**config.mk**
```make
export PLATFORM = asap7
export DESIGN_NAME = full_adder_flat
export DESIGN_NICKNAME = d
export VERILOG_FILES = /design/src/rtl/full_adder_if.sv /design/src/rtl/full_adder.sv /design/src/flat_wrapper.sv
export SDC_FILE = /design/constraint.sdc
export NUM_CORES = 1
export LEC_CHECK = 0
export BUFFER_PORTS_ARGS = -buffer_cell BUFx2_ASAP7_75t_R
export CAP_MARGIN = 10
export CORE_AREA = 1 1 5.1 5.3
export CORNER = WC
export CTS_CLUSTER_SIZE = 14
export DETAILED_ROUTE_END_ITERATION = 10
export DIE_AREA = 0 0 6.1 6.3
export PLACE_DENSITY = 0.47
export RECOVER_POWER = 50
export SETUP_SLACK_MARGIN = 20.0
export SKIP_CTS_REPAIR_TIMING = 1
export SLEW_MARGIN = 10
export SYNTH_ARGS = -nofsm -noshare
export SYNTH_HDL_FRONTEND = slang
export SYNTH_SLANG_ARGS = --single-unit
```
**constraint.sdc**
```tcl
# times in ps, capacitances in fF
create_clock -name clk -period 165 [get_ports clk]
set_input_delay 8.25 -clock clk [delete_from_list [all_inputs] [get_ports clk]]
set_output_delay 8.25 -clock clk [all_outputs]
set_load 1 [all_outputs]
```
**src/rtl/full_adder_if.sv**
```systemverilog
// rtl/full_adder_if.sv - operand/result bundle for the registered full adder
interface full_adder_if #(
  parameter int WIDTH = 1
);
  logic             in_valid;
  logic [WIDTH-1:0] a;
  logic [WIDTH-1:0] b;
  logic             cin;
  logic [WIDTH-1:0] sum;
  logic             cout;
  logic             overflow;
  logic             out_valid;

  modport master (
    output in_valid, a, b, cin,
    input  sum, cout, overflow, out_valid
  );

  modport slave (
    input  in_valid, a, b, cin,
    output sum, cout, overflow, out_valid
  );
endinterface

```
**src/rtl/full_adder.sv**
```systemverilog
// rtl/full_adder.sv - ripple-carry adder with registered sum, carry-out and signed overflow
module full_adder #(
  parameter int WIDTH = 1
) (
  input  logic       clk,
  input  logic       rst,
  full_adder_if.slave bus
);

  // c[i] is the carry into bit i; c[WIDTH] is the carry out of the MSB
  logic [WIDTH:0]   c;
  logic [WIDTH-1:0] s;

  assign c[0] = bus.cin;

  for (genvar i = 0; i < WIDTH; i++) begin : g_cell
    assign s[i]   = bus.a[i] ^ bus.b[i] ^ c[i];
    assign c[i+1] = (bus.a[i] & bus.b[i]) | (bus.a[i] & c[i]) | (bus.b[i] & c[i]);
  end

  // Result registers only load on accepted operands so they hold across idle cycles
  always_ff @(posedge clk or posedge rst) begin
    if (rst) begin
      bus.sum       <= '0;
      bus.cout      <= 1'b0;
      bus.overflow  <= 1'b0;
      bus.out_valid <= 1'b0;
    end else begin
      bus.out_valid <= bus.in_valid;
      if (bus.in_valid) begin
        bus.sum      <= s;
        bus.cout     <= c[WIDTH];
        bus.overflow <= c[WIDTH] ^ c[WIDTH-1];
      end
    end
  end

endmodule

```
**src/flat_wrapper.sv**
```systemverilog
// flat-port wrapper written by rule: the top's interface ports become plain ports
module full_adder_flat 
#(
  parameter int WIDTH = 1
)
  (clk, rst, bus_in_valid, bus_a, bus_b, bus_cin, bus_sum, bus_cout, bus_overflow, bus_out_valid);
  full_adder_if #(.WIDTH(WIDTH)) bus_i ();
  input  logic clk;
  input  logic rst;
  input wire logic [$bits(bus_i.in_valid)-1:0] bus_in_valid;
  input wire logic [$bits(bus_i.a)-1:0] bus_a;
  input wire logic [$bits(bus_i.b)-1:0] bus_b;
  input wire logic [$bits(bus_i.cin)-1:0] bus_cin;
  output wire logic [$bits(bus_i.sum)-1:0] bus_sum;
  output wire logic [$bits(bus_i.cout)-1:0] bus_cout;
  output wire logic [$bits(bus_i.overflow)-1:0] bus_overflow;
  output wire logic [$bits(bus_i.out_valid)-1:0] bus_out_valid;
  assign bus_i.in_valid = bus_in_valid;
  assign bus_i.a = bus_a;
  assign bus_i.b = bus_b;
  assign bus_i.cin = bus_cin;
  assign bus_sum = bus_i.sum;
  assign bus_cout = bus_i.cout;
  assign bus_overflow = bus_i.overflow;
  assign bus_out_valid = bus_i.out_valid;
  full_adder #(.WIDTH(WIDTH)) u_core (.clk(clk), .rst(rst), .bus(bus_i));
endmodule
```
==> impl_metrics.yaml, run 1 <==
synth:
  synth_xor_area_frac: 0
  yosysSeqAreaShare: 0.502
  ys_ff_latch: 4
  synthSimpleGateAreaFrac: 0.213
  synthCells: 22
  synth_area_um2: 3.02
  synth_comb_area_leader: "simple AND/OR/NAND/NOR gates"
  synth_compound_area_frac: 0.0676
  yosysWarningCount: 1
  synthDistinctLibCells: 11
  yosys.area_share.adder: 0.0676
  synth.avg_cell_area_um2: 0.137
setup_path:
  worstSetupPathType: "reg -> reg"
  max_stage_delay_ps: 91
  crit_chain: "BUFx2 -> NOR2x1 -> OR3x2"
  critical_path_required_ps: 185
  crit_path_end_kind: "register"
  critPathLaunchType: "register"
  r2r_cells: 3
  r2r_start: "u_core.bus.overflow$_DFFE_PP0P_"
  worstPathMaxFanout: 2
  reg2reg_slack_ps: -34
  cp.arrival_ps: 219
  r2r-end: "u_core.bus.overflow$_DFFE_PP0P_"
  cp_slowest_cell: "DFFASRHQNx1"
route:
  drtIter0Drc: 4
  postRouteAntennaNets: 0
  drc: 0
  wl_per_cell_um: 0.720
  post_drt_via_cell_ratio: 3.17
  drt_pass1_iterations: 2
  finalWirelength_um: 54
  vias: 238
min_path:
  min_to: "u_core.bus.out_valid$_DFF_PP0_"
  whs_path_depth: 2
  min-delay-start: "bus_in_valid"
  hp-class: "in -> reg"
run_status:
  outcome: "complete, but fails checks"
  violations: "negative setup slack"
clocking:
  cts_buffers: 3
  clock-sinks: 4
  insertion_delay_ps: 50
  h-tree-depth: 1
  clkTransAtPathRegs_ps: 15
  cts_tree: "done"
  clockRootBuffer: "BUFx2"
  clock_path_buffers: 2
floorplan:
  initial_utilization: 0.184
  io-pin-count: 10
  fp.dieH_um: 6.30
  rows: 15
  die_area_um2: 38.4
  coreArea_um2: 16.4
  die_w_um: 6.10
global_routing:
  track_usage: 0.0187
  grt_pass1_vias: 218
  grt_pass1_wl_um: 86
  gr-total-overflow: 0
  grt_max_degree: 9
timing:
  final.setup.worst_slack_ps: -34.3
  layout_min_cycle_time_ps: 199
  fin_skew_ps: 0
  setup_viol: 7
  finalSetupTns_ps: -189
  max_slew_margin: 0.775
  rsz0062_at_grt: "yes"
  slew_violations: 0
  fmax_mhz: 5020
  timing.final.hold_violations: 0
  worstMarginPinSlew_ps: 71.9
  finalCritPeriodShare: 1.21
finish:
  drive_gt1_frac: 0.533
  area_growth_pct: 82.1
  ff_latch_area_um2: 1.52
  design_area_um2: 5.50
  fillers: 99
  fin_nets: 54
  n_antenna_cell: 0
  multiInputGateArea_um2: 1.05
  layout_commonest_cell: "BUFx2"
  layout_common_cells: "BUFx2 (15), INVx1 (6), BUFx3 (6)"
placement:
  hpwl_um: 43.6
  dpl-instance-area_um2: 4.75
  gp_congestion: 0.469
  port_buffers: 9
power_and_ir_drop:
  ir_worst_vdd_mv: 2.57
  p_leak_nw: 46.1
  power.density_nw_per_um2: 11500
job:
  cap_violations: 0
worst max-delay path, delay by kind of cell, from the launching register on:
kind	cells	cell delay, ps
buffers and inverters	1	40
AND/OR/NAND/NOR	2	40
flip-flops	1	91
power breakdown:
group	switching (mW)	internal, mW	total (mW)	leakage [nW]
sequential	0.000732	0.0212	0.0219	9.87
combinational	0.00768	0.0111	0.0188	33.4
clock	0.00846	0.0142	0.0227	2.83
total	0.0169	0.0465	0.0634	46.1
how the worst max path moves through the flow:
| stage | start | to | depth (start not counted) |
|---|---|---|---|
| floorplan | u_core.bus.sum$_DFFE_PP0P_ | u_core.bus.sum$_DFFE_PP0P_ | 2 |
| global placement | bus_b | u_core.bus.sum$_DFFE_PP0P_ | 4 |
| detailed placement | bus_cin | u_core.bus.sum$_DFFE_PP0P_ | 4 |
| CTS | u_core.bus.overflow$_DFFE_PP0P_ | bus_overflow | 2 |
| global route | u_core.bus.overflow$_DFFE_PP0P_ | u_core.bus.overflow$_DFFE_PP0P_ | 3 |
| finish | u_core.bus.overflow$_DFFE_PP0P_ | u_core.bus.overflow$_DFFE_PP0P_ | 3 |
flip-flops by register name, indices dropped and copies added, names as in the netlist:
name and cells:
u_core.bus.sum 1, u_core.bus.overflow 1, u_core.bus.cout 1, u_core.bus.out_valid 1
cells in the mapped netlist (all sizes together):
cell type  instances  share of area
NAND2              2          0.058
TIEHI              1          0.014
BUF                1          0.048
NOR2               2          0.058
DFFASRHQN          4           0.50
FA                 1          0.068
AND3               1          0.029
OR3                1          0.034
INV                6          0.087
AND4               1          0.034
OA21               2          0.068
layer usage:
metal,track usage,wire length (um),share of wire,vias up
M2,0.0370,20,0.37,117
M7,0,0,0,-
M6,0,0,0,0
M4,0.0115,7,0.13,5
M1,-,-,-,104
M5,0.0218,4,0.074,0
M3,0.0252,21,0.39,12
kinds of logic (layout without fill, tap and decap cells):
| family | count (synthesis) | after routing |
|---|---|---|
| AOI/OAI and AO/OA | 2 | 2 |
| adders and majority gates | 1 | 1 |
| buffers and inverters | 7 | 27 |
| DFF | 4 | 4 |
| other | 1 | 4 |
| and+or+nand+nor | 7 | 7 |
stage by stage:
step                std cells  hold slack (ps)  total power, mW   util  worst slack [ps]
floorplan                  25            -10.6           0.0308      -             -5.04
global placement           66             22.9           0.0368  0.290             -40.5
detailed placement         66             22.7           0.0368  0.290             -40.7
CTS                        69            -29.8           0.0594  0.303             -38.7
global route               75             2.22           0.0666  0.335             -40.1
finish                     75             2.90           0.0634  0.335             -34.3
area by class of cell:
class,instances,share of cell area
Clock buffer,3,0.0398
Inverter,6,0.0477
Multi-Input combinational cell,10,0.191
Sequential cell,4,0.276
Tap cell,30,0.159
Tie cell,4,0.0318
Timing Repair Buffer,18,0.255
No activity file was read; power rests on OpenSTA's default activity.
==> run 2: changes to the inputs <==
--- a/config.mk
+++ b/config.mk
@@ -5,6 +5,7 @@
 export SDC_FILE = /design/constraint.sdc
 export NUM_CORES = 1
 export LEC_CHECK = 0
+export ABC_AREA = 1
 export BUFFER_PORTS_ARGS = -buffer_cell BUFx2_ASAP7_75t_R
 export CAP_MARGIN = 10
 export CORE_AREA = 1 1 5.1 5.3
@@ -12,9 +13,8 @@
 export CTS_CLUSTER_SIZE = 14
 export DETAILED_ROUTE_END_ITERATION = 10
 export DIE_AREA = 0 0 6.1 6.3
-export PLACE_DENSITY = 0.47
+export PLACE_DENSITY = 0.48
 export RECOVER_POWER = 50
-export SETUP_SLACK_MARGIN = 20.0
 export SKIP_CTS_REPAIR_TIMING = 1
 export SLEW_MARGIN = 10
 export SYNTH_ARGS = -nofsm -noshare
==> impl_metrics.yaml, run 2 <==
clocking:
  insertion_delay_ps: 49
  clock-sinks: 4
  cts_tree: "done"
  clock_path_buffers: 2
  clkTransAtPathRegs_ps: 14
  clockRootBuffer: "BUFx2"
  cts_buffers: 3
  h-tree-depth: 1
timing:
  rsz0062_at_grt: "yes"
  final.setup.worst_slack_ps: -31.3
  max_slew_margin: 0.780
  setup_viol: 7
  worstMarginPinSlew_ps: 70.2
  fin_hold_ws_ps: 5.79
  layout_min_cycle_time_ps: 196
  finalCritPeriodShare: 1.19
  timing.final.hold_violations: 0
  finalSetupTns_ps: -161
  fmax_mhz: 5090
  slew_violations: 0
  fin_skew_ps: 0
synth:
  ys_dominant_reg_cell: "DFFASRHQNx1"
  yosysSeqAreaShare: 0.484
  synth_area_um2: 3.14
  yosysMostFrequentCell: "INVx2"
  yosysWarningCount: 1
  synth_top_area_share: 0.484
  synthCells: 23
  synth.avg_cell_area_um2: 0.136
  synth.area.top_cells: "DFFASRHQNx1 (48%), INVx2 (9.3%), OAI21x1 (7.4%), AO21x2 (6.5%), FAx1 (6.5%)"
  synthDistinctLibCells: 11
  ys_async_sr_fraction: 1.00
  ys_ff_latch: 4
  yosysTopAreaCell: "DFFASRHQNx1"
  synth.top_cells.by_count: "INVx2 (5), DFFASRHQNx1 (4)"
placement:
  dp.cells: 67
  gp_congestion: 0.464
  dpl-instance-area_um2: 4.94
  post-place-ws_ps: -33.6
  hpwl_um: 47.5
  port_buffers: 9
floorplan:
  die_area_um2: 38.4
  die_w_um: 6.10
  io-pin-count: 10
  coreArea_um2: 16.4
  initial_utilization: 0.191
  fp.dieH_um: 6.30
  rows: 15
route:
  wl_m3_um: 25
  drt_pass1_iterations: 2
  drc: 0
  drtIter0Drc: 9
  finalWirelength_um: 51
  post_drt_via_cell_ratio: 3.13
  postRouteAntennaNets: 0
  vias: 238
  wl_m4_um: 5
  wirelength_m2_um: 15
  wl_per_cell_um: 0.671
finish:
  fillers: 103
  n_antenna_cell: 0
  layout_common_cells: "BUFx2 (14), BUFx3 (6), INVx2 (5)"
  final_core_util: 0.347
  multiInputGateArea_um2: 1.11
  area_growth_pct: 81.4
  drive_gt1_frac: 0.609
  ff_latch_area_um2: 1.52
  layout_commonest_cell: "BUFx2"
  fin_nets: 55
  fin_cells: 76
  design_area_um2: 5.69
global_routing:
  grt_pass1_vias: 254
  grt_pass1_wl_um: 97
  grt_max_degree: 6
  track_usage: 0.0223
  gr-total-overflow: 0
job:
  cap_violations: 0
setup_path:
  critical_path_required_ps: 157
  critPathLaunchType: "register"
  worstPathMaxFanout: 2
  crit_path_end_kind: "output pin"
  cp.arrival_ps: 188
  worstSetupPathType: "reg -> out"
min_path:
  hp-class: "in -> reg"
run_status:
  violations: "negative setup slack"
  outcome: "complete, but fails checks"
power_and_ir_drop:
  power.density_nw_per_um2: 11300
  p_leak_nw: 48.3
  power.total_mw: 0.0643
  ir_worst_vdd_mv: 1.86
[run 2: cell count changes after synthesis, sizes merged]
cell   previous run  this run
AO21              0         2
AND3              1         0
OR3               1         0
AND4              1         0
OA21              2         0
BUF               1         0
AOI21             0         1
INV               6         8
OAI21             0         2
[run 2: path summary, 6_finish.rpt]
path | from | to | slack (ps) | cells after the start
worst min-delay path | bus_b | u_core.bus.overflow$_DFFE_PP0P_ | 6 | 4
worst max register to register | u_core.bus.cout$_DFFE_PP0P_ | u_core.bus.cout$_DFFE_PP0P_ | -25 | 3
worst max-delay path | u_core.bus.overflow$_DFFE_PP0P_ | bus_overflow | -31 | 2
worst min register to register | u_core.bus.overflow$_DFFE_PP0P_ | u_core.bus.overflow$_DFFE_PP0P_ | 102 | 3
max in group asynchronous | rst | u_core.bus.overflow$_DFFE_PP0P_ | 126 | 4
min in group asynchronous | rst | u_core.bus.cout$_DFFE_PP0P_ | 22 | 4
[run 2: critical path: stages, from the launching register on]
cell and delay (ps):
DFFASRHQNx1 90, INVx2 21, BUFx3 28
[run 2: cell type report]
| class | count | share of cell area |
|---|---|---|
| Tap cell | 30 | 0.154 |
| Tie cell | 4 | 0.0308 |
| Timing Repair Buffer | 17 | 0.233 |
| Sequential cell | 4 | 0.267 |
| Inverter | 8 | 0.0821 |
| Clock buffer | 3 | 0.0385 |
| Multi-Input combinational cell | 10 | 0.195 |
[run 2: per-layer routing]
| metal | share of wire | vias up | track usage |
|---|---|---|---|
| M7 | 0 | - | 0 |
| M6 | 0 | 0 | 0 |
| M5 | 0.078 | 0 | 0.0294 |
| M4 | 0.098 | 7 | 0.0115 |
| M3 | 0.49 | 12 | 0.0358 |
| M2 | 0.29 | 114 | 0.0361 |
| M1 | - | 105 | - |
[run 2: logic make-up (layout without fill, tap and decap cells)]
| kind of cell | Yosys count | count (layout) | synth area share |
|---|---|---|---|
| AO/OA/AOI/OAI | 5 | 5 | 0.177 |
| adder cells (fa/ha/maj) | 1 | 1 | 0.0651 |
| buffers and inverters | 8 | 28 | 0.149 |
| flip-flops | 4 | 4 | 0.484 |
| other | 1 | 4 | 0.0140 |
| AND/OR/NAND/NOR | 4 | 4 | 0.112 |
[run 2: power breakdown]
part	switching, mW	internal (mW)	leakage (nW)
sequential	0.00107	0.0208	9.50
clock	0.00828	0.0142	2.83
combinational	0.00884	0.0110	35.9
